`config.mk`:
```
export PLATFORM = asap7
export DESIGN_NAME = shift_deserializer
export DESIGN_NICKNAME = d
export VERILOG_FILES = /design/src/rtl/shift_deser_pkg.sv /design/src/rtl/deser_outbuf.sv /design/src/rtl/shift_deserializer.sv
export SDC_FILE = /design/constraint.sdc
export NUM_CORES = 1
export LEC_CHECK = 0
export BUFFER_PORTS_ARGS = -buffer_cell BUFx2_ASAP7_75t_R
export CAP_MARGIN = 40
export CORE_MARGIN = 1.5
export CORE_UTILIZATION = 46
export CORNER = BC
export DETAILED_ROUTE_END_ITERATION = 7
export GPL_TIMING_DRIVEN = 0
export HOLD_SLACK_MARGIN = 6.0
export PLACE_DENSITY = 0.67
export SYNTH_ARGS = -nofsm -noshare
export SYNTH_HDL_FRONTEND = slang
export SYNTH_HIERARCHICAL = 1
export SYNTH_MINIMUM_KEEP_SIZE = 0
export SYNTH_SLANG_ARGS = --single-unit
```
`constraint.sdc`:
```
# times in ps, capacitances in fF
create_clock -name clk -period 250 [get_ports clk]
set_input_delay 50 -clock clk [delete_from_list [all_inputs] [get_ports clk]]
set_output_delay 50 -clock clk [all_outputs]
set_load 0.5 [all_outputs]
```
`src/rtl/shift_deser_pkg.sv`:
```
// Shared types and helpers for the shift_deserializer receive stage.
//   state_t   : COLLECT while data bits are arriving, PARITY while waiting
//               for the trailing parity strobe (parity builds only).
//   cnt_width : bit-counter width able to hold 0..BITWIDTH+1.
package shift_deser_pkg;

  typedef enum logic {
    COLLECT = 1'b0,
    PARITY  = 1'b1
  } state_t;

  function automatic int cnt_width(input int bw);
    return $clog2(bw + 2);
  endfunction

endpackage

```
`src/rtl/deser_outbuf.sv`:
```
// One-entry val/rdy holding buffer for completed words.
//   clk, reset : clock, synchronous active-high reset
//   load, data : a completed word is offered this cycle
//   rdy        : consumer accepts msg when val & rdy
//   val, msg   : registered buffer contents
//   overflow   : sticky, set when an offered word could not be loaded
module deser_outbuf #(
  parameter int W = 33
) (
  input  logic         clk,
  input  logic         reset,
  input  logic         load,
  input  logic [W-1:0] data,
  input  logic         rdy,
  output logic         val,
  output logic [W-1:0] msg,
  output logic         overflow
);

  logic drain;
  logic accept;

  assign drain  = val & rdy;
  // A word may replace an entry that is leaving this very cycle.
  assign accept = load & (~val | rdy);

  always_ff @(posedge clk) begin
    if (reset) begin
      val      <= 1'b0;
      msg      <= '0;
      overflow <= 1'b0;
    end else begin
      if (accept) begin
        msg <= data;
        val <= 1'b1;
      end else if (drain) begin
        val <= 1'b0;
      end
      if (load && !accept) overflow <= 1'b1;
    end
  end

endmodule

```
`src/rtl/shift_deserializer.sv`:
```
// Serial-to-parallel receive stage for an MSB-first bit stream.
// Optional feature macro: SHIFT_DESER_PARITY_EN (adds a trailing even-parity
// strobe per word and drives out_perr).
//   clk, reset : clock, synchronous active-high reset
//   in         : serial bit, sampled when shift_en = 1
//   shift_en   : bit strobe
//   sync       : word-boundary resync, discards any partial word
//   out_msg    : assembled word, MSB = first bit received
//   out_val    : out_msg valid
//   out_rdy    : consumer accepts when out_val & out_rdy
//   out_perr   : parity error for out_msg (0 when parity is compiled out)
//   overflow   : sticky, a completed word was dropped
module shift_deserializer
  import shift_deser_pkg::*;
#(
  parameter int BITWIDTH = 32
) (
  input  logic                clk,
  input  logic                reset,
  input  logic                in,
  input  logic                shift_en,
  input  logic                sync,
  output logic [BITWIDTH-1:0] out_msg,
  output logic                out_val,
  input  logic                out_rdy,
  output logic                out_perr,
  output logic                overflow
);

  localparam int CW = cnt_width(BITWIDTH);
  localparam logic [CW-1:0] LAST = CW'(BITWIDTH - 1);
  localparam logic [CW-1:0] FULL = CW'(BITWIDTH);

  logic [BITWIDTH-2:0] shreg, shreg_nxt;
  logic [CW-1:0]       cnt, cnt_nxt;
  logic [BITWIDTH-1:0] assembled;
  logic [BITWIDTH-1:0] word;
  logic                word_done;
  logic                perr;
  state_t              state;

`ifdef SHIFT_DESER_PARITY_EN
  logic [BITWIDTH-1:0] stage, stage_nxt;
`endif

  // The counter itself is the state register; PARITY is the one count
  // beyond the data bits.
  assign state     = (cnt == FULL) ? PARITY : COLLECT;
  assign assembled = {shreg, in};

  always_ff @(posedge clk) begin
    if (reset) begin
      cnt   <= '0;
      shreg <= '0;
`ifdef SHIFT_DESER_PARITY_EN
      stage <= '0;
`endif
    end else begin
      cnt   <= cnt_nxt;
      shreg <= shreg_nxt;
`ifdef SHIFT_DESER_PARITY_EN
      stage <= stage_nxt;
`endif
    end
  end

  always_comb begin
    cnt_nxt   = cnt;
    shreg_nxt = shreg;
    word_done = 1'b0;
    word      = assembled;
    perr      = 1'b0;
`ifdef SHIFT_DESER_PARITY_EN
    stage_nxt = stage;
`endif
    if (sync) begin
      // A strobe coinciding with sync is bit 0 of the fresh word.
      cnt_nxt   = shift_en ? CW'(1) : '0;
      shreg_nxt = shift_en ? (BITWIDTH-1)'(in) : '0;
    end else if (shift_en) begin
      unique case (state)
        COLLECT: begin
          if (cnt == LAST) begin
            shreg_nxt = '0;
`ifdef SHIFT_DESER_PARITY_EN
            stage_nxt = assembled;
            cnt_nxt   = FULL;
`else
            word_done = 1'b1;
            cnt_nxt   = '0;
`endif
          end else begin
            shreg_nxt = assembled[BITWIDTH-2:0];
            cnt_nxt   = cnt + CW'(1);
          end
        end
        PARITY: begin
`ifdef SHIFT_DESER_PARITY_EN
          word_done = 1'b1;
          word      = stage;
          perr      = ^{stage, in};
          cnt_nxt   = '0;
`endif
        end
        default: cnt_nxt = '0;
      endcase
    end
  end

  deser_outbuf #(
    .W(BITWIDTH + 1)
  ) u_outbuf (
    .clk      (clk),
    .reset    (reset),
    .load     (word_done),
    .data     ({perr, word}),
    .rdy      (out_rdy),
    .val      (out_val),
    .msg      ({out_perr, out_msg}),
    .overflow (overflow)
  );

endmodule
```
Word level (Yosys, flattened, before mapping)
Index checks and enable logic that the tools add are counted.
{"block": "op_classes", "n_mux": 17, "n_div": 0, "eq_ne": 3, "magnitude_cmp": 0, "n_reduce_logical": 5, "shift": 0, "bitwise_logic": 4, "addsub": 1, "mul": 0}
{"cell": "$mux 31", "count": 4}
{"cell": "$mux 6", "count": 4}
{"cell": "$mux 1", "count": 9}
{"cell": "$add 6x1->6 const B", "count": 1}
{"cell": "$eq 6x5->1 const B", "count": 1}
{"cell": "$eq 6x6->1 const B", "count": 1}
{"cell": "$reduce_bool 2->1", "count": 2}
{"cell": "$and 1x1->1", "count": 2}
{"cell": "$ne 2x2->1 const B", "count": 1}
{"cell": "$reduce_and 2->1", "count": 1}
{"cell": "$logic_and 1x1->1", "count": 1}
{"cell": "$logic_not 1->1", "count": 1}
{"cell": "$not 1->1", "count": 1}
{"cell": "$or 1x1->1", "count": 1}
{"block": "totals", "out_inout_bits": 35, "mem_count": 0, "rom_bits": 0, "in_bits": 6, "ramBits": 0, "reg_bits": 71, "latch_bits": 0, "word_cells": 35}

Longest topological paths before layout
Gate-level depths: netlist of the first run.
{"block": "depth", "ltp_word": 8, "ltp_mapped": 9}

By module
Netlist of the first run, hierarchy kept.
{"mod": "shift_deserializer", "cells_per_inst": 210, "instances": 1, "area_per_inst_um2": 25.486}
{"mod": "deser_outbuf", "cells_per_inst": 153, "instances": 1, "area_per_inst_um2": 20.266}

Least setup slack after synthesis of the first run
No wires, ideal clock.
{"block": "synth_path", "path_type": "register to register", "from": "reg cnt[1]", "to": "reg u_outbuf.msg[0]", "arrival_ps": 217.4, "period_less_slack_ps": 232.6, "setup_ps": 15.2, "path_slack_ps": 17.4, "stages_incl_launch_ff": 10, "cell_sequence": "DFFHQNx1 NOR2x1 AND4x1 BUFx2 AND3x1 OAI21x1 BUFx6f BUFx12f NAND2x1 OA211x2"}
{"block": "synth_between", "elab_chain_len": 6, "word_cells_on_any_way": 8, "cone_classes": "2 x eq/ne; 5 x mux; 1 x bitwise"}
{"item": "start, declared", "line_no": "shift_deserializer.sv:35", "rtl": "logic [CW-1:0] cnt, cnt_nxt;"}
{"item": "start signal, assigned", "line_no": "shift_deserializer.sv:59", "rtl": "cnt <= cnt_nxt;"}
{"item": "$eq 6x5->1 / $eq 6x6->1 (equally long branches)", "line_no": "shift_deserializer.sv:83, shift_deserializer.sv:48"}
{"item": "$mux 1 (on tied branches)", "line_no": "shift_deserializer.sv:83, shift_deserializer.sv:48"}
{"item": "$mux 1 *", "line_no": "shift_deserializer.sv:81", "rtl": "unique case (state)"}
{"item": "$mux 1 *", "line_no": "shift_deserializer.sv:80", "rtl": "end else if (shift_en) begin"}
{"item": "$mux 1 *", "line_no": "shift_deserializer.sv:76", "rtl": "if (sync) begin"}
{"item": "net word_done", "line_no": "shift_deserializer.sv:38", "rtl": "logic word_done;"}
{"item": "$and 1x1->1 *", "line_no": "deser_outbuf.sv:25", "rtl": "assign accept = load & (~val | rdy);"}
{"item": "end signal, assigned", "line_no": "deser_outbuf.sv:34", "rtl": "msg <= data;"}
{"item": "end, declared", "line_no": "deser_outbuf.sv:16", "rtl": "output logic [W-1:0] msg,"}
The timed path passes the listed nets; every way through them passes the cells marked *.
A chain may end at the register's enable or synchronous reset.

Worst setup path after layout of the first run
{"block": "layout_path", "from": "reg cnt[0]", "to": "reg u_outbuf.msg[28]"}
Same word-level chain as after synthesis.

==> metrics.txt, run 1 <==
Int Power 0.587 mW; PD cells 14,500 nW/um2; Final Cycle Share 0.964; register share of total power 0.569; post-DR wirelength/cell 1.56 um; Seq. cell area 21.0 um2; crit path capture type flop; ratio of cells with drive above 1 in the final layout 0.310; Clock power frac 0.387; fin area between 50 and 60 um2; Setup crit start kind flop; Area contributors post-synth DFFHQNx1 (46%), NAND2x1 (12%), OA211x2 (8.9%); slowest CP cell DFFHQNx2; area of the multi-input gates a little under 20 um2; core area between 90 and 100 um2; sequential element share of the synthesized area 0.459; clk sinks 72; TritonRoute pass-1 iters 3; crit path cell chain NOR2x1 -> AND4x2 -> BUFx3 -> AND3x1 -> OAI21x1 -> BUFx6f -> BUFx2 -> OA211x2; syn_nets around 370; DRC 0; Vias per Instance 6.05; fmax 4.15 GHz; M3 routed WL roughly 360 um; Routed WL 764 um; Final Skew 4.47 ps; first-pass GRT wire length 1300 um; max_slew headroom 0.850; Clock Path Buffers 2; Hold Slack 22.6 ps; critical path required time roughly 290 ps; synthesized flop and latch total 72; Crit Path Category reg -> reg; worst skew pair latency 46 ps; Die Wd 13.0 um; Hold Violations, Final 0; Slew @ Worst Pin slightly below 50 ps; CP max FO 10; max-capacitance violation count 0; Avg Inst Size Synth 0.126 um2; setup violators final 0; minimum clock period 241 ps; hpwl dp 544 um; most common cell after layout, fill and taps aside INVx1; # IOs roughly 40; First DRT Iteration DRCs 75; DIE AREA ~170 um2; Fillers 529; Inserted Clock Buffers 9; Top Family by Delay on Critical Path simple AND/OR/NAND/NOR gates; CP max stage delay 48 ps; cell count after synthesis 363; Pins Over Slew Limit 0; Total GRT Usage 0.0589; outcome complete, no violations; TNS Setup 0 ps; WL M2 340 um; post-synthesis cell area about 46 um2; Logic pwr share 0.044; highest routed layer M5; Clock Tree Root BUFx2; Area Overhead vs Synth 14.9%; Area after DPL just over 50 um2; M4 wire length 37 um; Vias 2,970; peak supply drop 0.00399 V; H-tree Lvls 3; # hold bufs at CTS 0; Critical Path AT 285 ps; Final #Nets 421; top cell type's share of synthesized area 0.459; library cells used by synthesis 24; commonest cells after routing, fill and taps aside INVx1 (73), DFFHQNx1 (70), BUFx2 (64); Static Leakage 33.8 nW; largest net degree at the start of global routing 12; Switch Pwr 0.173 mW; worst hold path class in -> reg; Die H 13.0 um; crit path buf inv count 3; GP Congestion 0.501; gr ovfl total 0; diode count 0; vias in the first global route 2,934; Clk pin slew, worst setup/hold paths 26 ps; Yosys top cell by area DFFHQNx1; initial core utilization 0.474; Post-DRT Antenna Nets 0; Ys Warns 33; CTS tree done; Site Rows 36; switching share of total power 0.228; PortBufs 39
==> state kept, by name (all words and copies together), names as in the netlist <==
name / cells
u_outbuf/msg: 33
shreg: 31
cnt: 6
u_outbuf/overflow: 1
u_outbuf/val: 1
==> final timing paths <==
path / from / end / slack [ps] / cells after the start
worst min register to register: shreg[27] / shreg[28] / 42 / 2
worst min-delay path: reset / cnt[0] / 23 / 3
worst max-delay path: cnt[0] / u_outbuf/msg[28] / 9 / 8
worst max register to register: cnt[0] / u_outbuf/msg[28] / 9 / 8
==> Yosys cell counts (all sizes together) <==
cell type,n
NAND2,63
OA21,5
AND3,4
AOI21,33
OR3,33
AO32,1
AO31,1
NOR2,4
XNOR2,1
OA211,35
OR2,1
AO21,3
OAI21,2
AND4,2
AND2,3
INV,74
BUF,24
DFFHQN,72
OR4,1
TIELO,1
==> stage by stage <==
| stage | util | setup slack [ps] | std cells | power [mW] |
|---|---|---|---|---|
| after floorplan | - | 17.4 | 363 | 0.477 |
| after global placement | 0.525 | -6.07 | 474 | 0.483 |
| after detailed placement | 0.525 | -6.60 | 474 | 0.483 |
| after CTS | 0.544 | 4.45 | 491 | 0.764 |
| after global routing | 0.544 | -0.411 | 491 | 0.778 |
| final | 0.544 | 9.07 | 491 | 0.761 |
==> routing by layer <==
layer / GRT usage / vias to the layer above
M5: 0.0223 / 0
M6: 0 / 0
M3: 0.114 / 90
M2: 0.134 / 1589
M1: - / 1256
M4: 0.0188 / 35
M7: 0 / -
==> cell families after synthesis <==
kind of cell / Yosys count / synth area share
XOR/XNOR: 1 / 0.00351
buffers and inverters: 98 / 0.120
AO/OA/AOI/OAI: 80 / 0.203
AND/OR/NAND/NOR: 111 / 0.213
other: 1 / 0.000956
flip-flops: 72 / 0.459
==> cell type report <==
type / instances / area share
Buffer: 24 / 0.0436
Clock buffer: 14 / 0.0294
Clock inverter: 1 / 0.00139
Inverter: 74 / 0.0619
Multi-Input combinational cell: 192 / 0.366
Sequential cell: 72 / 0.400
Tap cell: 72 / 0.0399
Tie cell: 1 / 0.000832
Timing Repair Buffer: 41 / 0.0574
==> power by group through the flow <==
stage | logic (mW) | registers [mW] | clock network, mW
finish | 0.0332 | 0.433 | 0.295
global route | 0.0351 | 0.433 | 0.310
CTS | 0.0334 | 0.433 | 0.298
detailed placement | 0.0320 | 0.451 | 0
global placement | 0.0319 | 0.451 | 0
floorplan | 0.0259 | 0.451 | 0
==> tightest hold or removal path, delay by kind of cell <==
family | cells | cell delay (ps)
AO/OA/AOI/OAI | 1 | 12
buffers and inverters | 2 | 20
==> timing repair <==
action                     4_1_cts  5_1_grt
setup buffers                    2        0
gates resized for setup          2        3
cloned                           0        0
setup endpoints to repair       30       30
Power figures use the tool's default switching activity.
==> run 2, diff against run 1 <==
--- a/config.mk
+++ b/config.mk
@@ -10,3 +10,3 @@
 export CORE_MARGIN = 1.5
-export CORE_UTILIZATION = 46
+export CORE_UTILIZATION = 50
 export CORNER = BC
@@ -15,3 +15,3 @@
 export HOLD_SLACK_MARGIN = 6.0
-export PLACE_DENSITY = 0.67
+export PLACE_DENSITY = 0.72
 export SYNTH_ARGS = -nofsm -noshare
==> constraint.sdc (replaced) <==
# times in ps, capacitances in fF
create_clock -name clk -period 250 [get_ports clk]
set_input_delay 12.5 -clock clk [delete_from_list [all_inputs] [get_ports clk]]
set_output_delay 12.5 -clock clk [all_outputs]
set_load 0.5 [all_outputs]
==> run 2 against run 1 <==
Register-to-register slack hardly changed; critical path depth increased by 1; final cell count is 1.2% higher; via count is 1.4% higher; worst hold slack worse by 14 ps; first-iteration DRC count up 1.3%; global-route usage shrank 0.13 points; sequential share of layout area shrank 0.23 points; wire length decreased by 3.3%; flip-flop and latch count did not move; critical endpoint is now u_outbuf/msg[29]; largest power group unchanged.
==> metrics.txt, run 2 (synthesis results as in run 1) <==
TritonRoute pass-1 iters 2; first-pass GRT wire length around 1300 um; Setup crit start kind flop; outcome complete, no violations; Int Power 0.544 mW; diode count 0; gr ovfl total 0; pre-CTS setup slack -3.76 ps; Crit Path Category reg -> reg; M3 routed WL about 340 um; Switch Pwr 0.164 mW; worst skew pair latency 45 ps; Die Wd between 10 and 15 um; critical path required time around 290 ps; Hold Violations, Final 0; Fillers 514; First DRT Iteration DRCs 76; CTS tree done; worst hold path class in -> reg; Critical Path AT 279 ps; DRC 0; crit path capture type flop; final worst setup slack 7.96 ps; DIE AREA 158 um2; fmax 4.13 GHz; PortBufs 39; # IOs 41; max_slew headroom 0.846; Clock Path Buffers 2; Vias 3,012; commonest cells after routing, fill and taps aside BUFx2 (77), INVx1 (73), DFFHQNx1 (70); max-capacitance violation count 0; slowest CP cell DFFHQNx1; Clock power frac 0.336; Vias per Instance 6.06; crit path cell chain NOR2x1 -> AND4x1 -> BUFx3 -> AND3x1 -> OAI21x1 -> BUFx6f -> BUFx12f -> NAND2x1 -> OA211x2; peak supply drop 0.00400 V; Inserted Clock Buffers 9; Largest register FFs 33; most common cell after layout, fill and taps aside BUFx2; Routed WL 739 um; setup violators final 0; register share of total power 0.612; clk sinks 72; CP max stage delay about 52 ps; Static Leakage 33.8 nW; Clock Tree Root BUFx2; Final #Nets 433; CP max FO 10; Clk pin slew, worst setup/hold paths approximately 21 ps; switching share of total power 0.231; Area Overhead vs Synth 15.6%; Logic pwr share 0.053; hpwl dp 533 um; GP Congestion 0.512; core area about 87 um2; Final Cycle Share 0.968; H-tree Lvls 3; PD cells 13,400 nW/um2; Total GRT Usage 0.0576; vias in the first global route approximately 2,900; Reg with most FFs u_outbuf/msg; highest routed layer M5; initial core utilization 0.524; M4 wire length 48 um; biggest regs u_outbuf/msg x33, shreg x31, cnt x6; Final Skew 3.77 ps; post-DR wirelength/cell around 1.5 um; Slew @ Worst Pin 49.1 ps; Pins Over Slew Limit 0; WL M2 between 300 and 400 um; minimum clock period 242 ps; overall power between 0.7 and 0.8 mW; ratio of cells with drive above 1 in the final layout 0.324; largest net degree at the start of global routing 11; Site Rows 34; Die H approximately 13 um; Post-DRT Antenna Nets 0; unrepaired setup endpoints after global routing no
## run 2: changes by cell type in the layout (fill, tap and decap cells not counted), sizes merged
cell,previous run,this run
BUF,79,90
INV,75,74
## run 2: final cells by class
cell class / count / area, um2 / area share
flip-flops and latches: 72 / 21.0 / 0.398
tie cells: 1 / 0.0437 / 0.000827
multi-input cells: 192 / 19.2 / 0.363
well taps: 68 / 1.98 / 0.0375
plain buffers: 24 / 2.27 / 0.0430
clock buffers: 13 / 1.20 / 0.0226
repair buffers: 53 / 3.89 / 0.0736
inverters: 74 / 3.25 / 0.0615
## run 2: worst paths after layout
kind / cells past startpoint / start / slack [ps] / to
max: 9 / cnt[3] / 8 / u_outbuf/msg[29]
min: 4 / reset / 9 / cnt[3]
max reg2reg: 9 / cnt[3] / 8 / u_outbuf/msg[29]
min reg2reg: 2 / shreg[27] / 41 / shreg[28]
## run 2: power groups by stage
| stage | clock, mW | sequential (mW) | combinational [mW] |
|---|---|---|---|
| 3_5_place_dp | 0 | 0.451 | 0.0318 |
| 4_1_cts | 0.240 | 0.433 | 0.0367 |
| 6_report | 0.238 | 0.433 | 0.0371 |
| 3_3_place_gp | 0 | 0.451 | 0.0315 |
| 5_1_grt | 0.252 | 0.433 | 0.0388 |
| 2_1_floorplan | 0 | 0.451 | 0.0259 |
## run 2: worst max-delay path: cells and delay by family (launching register included)
kind            cells  cell delay (ps)
compound gates      2               35
buf+inv             3               61
flops               1               52
simple gates        4               79
## run 2: layer usage
layer  vias to the layer above  GRT usage
M3                         129      0.108
M7                           -          0
M2                        1571      0.132
M1                        1278          -
M4                          34     0.0187
M6                           0          0
M5                           0     0.0227
## run 2: what timing repair did
item                                    CTS  global route
resized for setup                         1             2
hold buffers                             11             1
endpoints found under the hold margin     9             1
endpoints found under the setup margin   18            27
setup buffers                             2             0
## run 2: stage by stage
stage          hold WS [ps]  TNS, ps  utilization  cell area, um2  instances
3_5_place_dp           36.3    -73.6        0.580            50.6        470
2_1_floorplan          18.1        0            -            45.8        363
4_1_cts                6.20        0        0.605            52.8        496
3_3_place_gp           36.3    -88.6        0.580            50.6        470
6_report               9.03        0        0.606            52.9        497
5_1_grt                7.60        0        0.606            52.9        497
==> run 3, diff against run 2 <==
Settings changed: RECOVER_POWER from default to 50.
==> run 3 against run 2 <==
Clock-buffer cell count is the same; flip-flop and latch count unchanged; final cell count unchanged; wire length unchanged; non-clock buffer count stayed put; clock power barely moved; combinational power is essentially flat.
==> metrics.txt, run 3 (synthesis results as in run 1) <==
outcome complete, no violations; critical path required time between 200 and 300 ps; PD cells about 13,000 nW/um2; Inserted Clock Buffers 9; Routed WL around 740 um; Post-DRT Antenna Nets 0; Hold Slack 9.03 ps; global routing usage on M2 0.132; Site Rows 34; switching share of total power 0.231; biggest regs u_outbuf/msg x33, shreg x31, cnt x6; fmax 4.13 GHz; CP max stage delay 52 ps; worst hold path class in -> reg; Crit Path Category reg -> reg; initial core utilization 0.524; Die Wd 12.6 um; Reg with most FFs u_outbuf/msg; Slew @ Worst Pin between 40 and 50 ps; M4 global-route usage 0.0187; Die H ~13 um; gr busiest metal M2; post-DR wirelength/cell 1.49 um; hpwl dp 533 um; Clk pin slew, worst setup/hold paths 21 ps; First DRT Iteration DRCs 76; Critical Path Source cnt[3]; slowest CP cell DFFHQNx1; M3 global-route usage 0.108; Final #Nets 433; placed insts between 400 and 500; diode count 0; setup violators final 0; Int Power 0.543 mW; gr ovfl total 0; Area Overhead vs Synth 15.5%; Top Family by Delay on Critical Path simple AND/OR/NAND/NOR gates; DRC 0; unrepaired setup endpoints after global routing no; crit path capture u_outbuf/msg[29]; CP max FO 10; peak supply drop 0.00400 V; crit path buf inv count 3; Clock power frac 0.336; capturing point of the worst reg2reg path u_outbuf/msg[29]; Logic pwr share 0.052; minimum clock period around 240 ps; core area 87.2 um2; crit path capture type flop; CTS tree done; # IOs 41; Vias 3,015; Critical Path AT 279 ps; Final Skew around 3.8 ps; DIE AREA 158 um2; clk sinks 72; vias in the first global route 2,853; Static Leakage 33.7 nW; largest net degree at the start of global routing 11; M3 routed WL 341 um; Finished Layout Cells approximately 500; crit path cell chain NOR2x1 -> AND4x1 -> BUFx3 -> AND3x1 -> OAI21x1 -> BUFx6f -> BUFx12f -> NAND2x1 -> OA211x2; Largest register FFs 33; Pins Over Slew Limit 0; WL M2 between 300 and 400 um; worst r2r src cnt[3]; Clock Tree Root BUFx2; register share of total power 0.612; flop2flop setup slack 8 ps; max-capacitance violation count 0; first-pass GRT wire length 1250 um; Final Cycle Share 0.968; ratio of cells with drive above 1 in the final layout 0.324; depth of the most critical reg-to-reg path 9; Total GRT Usage 0.0576; PortBufs 39; GP Congestion 0.512; TritonRoute pass-1 iters 2; worst skew pair latency 45 ps; most common cell after layout, fill and taps aside BUFx2; max_slew headroom 0.846; M4 wire length approximately 49 um; H-tree Lvls 3; Hold Violations, Final 0; Vias per Instance roughly 6; fin util 0.606; Levels on crit path 9; Clock Path Buffers 2; commonest cells after routing, fill and taps aside BUFx2 (79), INVx1 (73), DFFHQNx1 (70); Switch Pwr 0.164 mW; Setup crit start kind flop
## run 3: tightest hold or removal path, stage by stage
cell    delay, ps
BUFx2          10
BUFx2          15
NOR2x1         14
AND3x1         14
## run 3: layer usage
| layer | vias up | share of wire |
|---|---|---|
| M1 | 1278 | - |
| M2 | 1572 | 0.43 |
| M3 | 131 | 0.46 |
| M4 | 34 | 0.066 |
| M5 | 0 | 0.037 |
| M6 | 0 | 0 |
| M7 | - | 0 |
## run 3: power by group through the flow
stage / Combinational [mW] / Clock [mW] / Sequential [mW]
3_5_place_dp: 0.0318 / 0 / 0.451
6_report: 0.0369 / 0.238 / 0.433
5_1_grt: 0.0386 / 0.252 / 0.433
3_3_place_gp: 0.0315 / 0 / 0.451
4_1_cts: 0.0367 / 0.240 / 0.433
2_1_floorplan: 0.0259 / 0 / 0.451
## run 3: metrics by stage
stage | worst slack, ps | cell area [um2] | power, mW | TNS, ps
2_1_floorplan | 17.4 | 45.8 | 0.477 | 0
3_3_place_gp | -3.82 | 50.6 | 0.482 | -88.6
3_5_place_dp | -3.76 | 50.6 | 0.483 | -73.6
4_1_cts | 7.21 | 52.8 | 0.709 | 0
5_1_grt | 0.981 | 52.8 | 0.723 | 0
6_report | 7.96 | 52.8 | 0.707 | 0
## run 3: worst min path at each step
| stage | start | end | slack [ps] | depth (start not counted) |
|---|---|---|---|---|
| final | reset | cnt[3] | 9 | 4 |
| after global routing | reset | cnt[3] | 8 | 4 |
| after CTS | shift_en | cnt[2] | 6 | 4 |
| after detailed placement | reset | cnt[0] | 36 | 3 |
| after global placement | in | u_outbuf/msg[0] | 36 | 2 |
| after floorplan | reset | cnt[0] | 18 | 2 |
## run 3: what timing repair did
action | in CTS | in global routing
gates resized for setup | 1 | 2
setup endpoints to repair | 18 | 27
setup buffers | 2 | 0
hold buffers | 11 | 1
hold endpoints to repair | 9 | 1
## run 3: final cells by class
cell class                      instances  area (um2)
Buffer                                 24        2.27
Clock buffer                           13        1.20
Fill cell                             514        34.4
Inverter                               74        3.25
Multi-Input combinational cell        192        19.2
Sequential cell                        72        21.0
Tap cell                               68        1.98
Tie cell                                1      0.0437
Timing Repair Buffer                   53        3.86
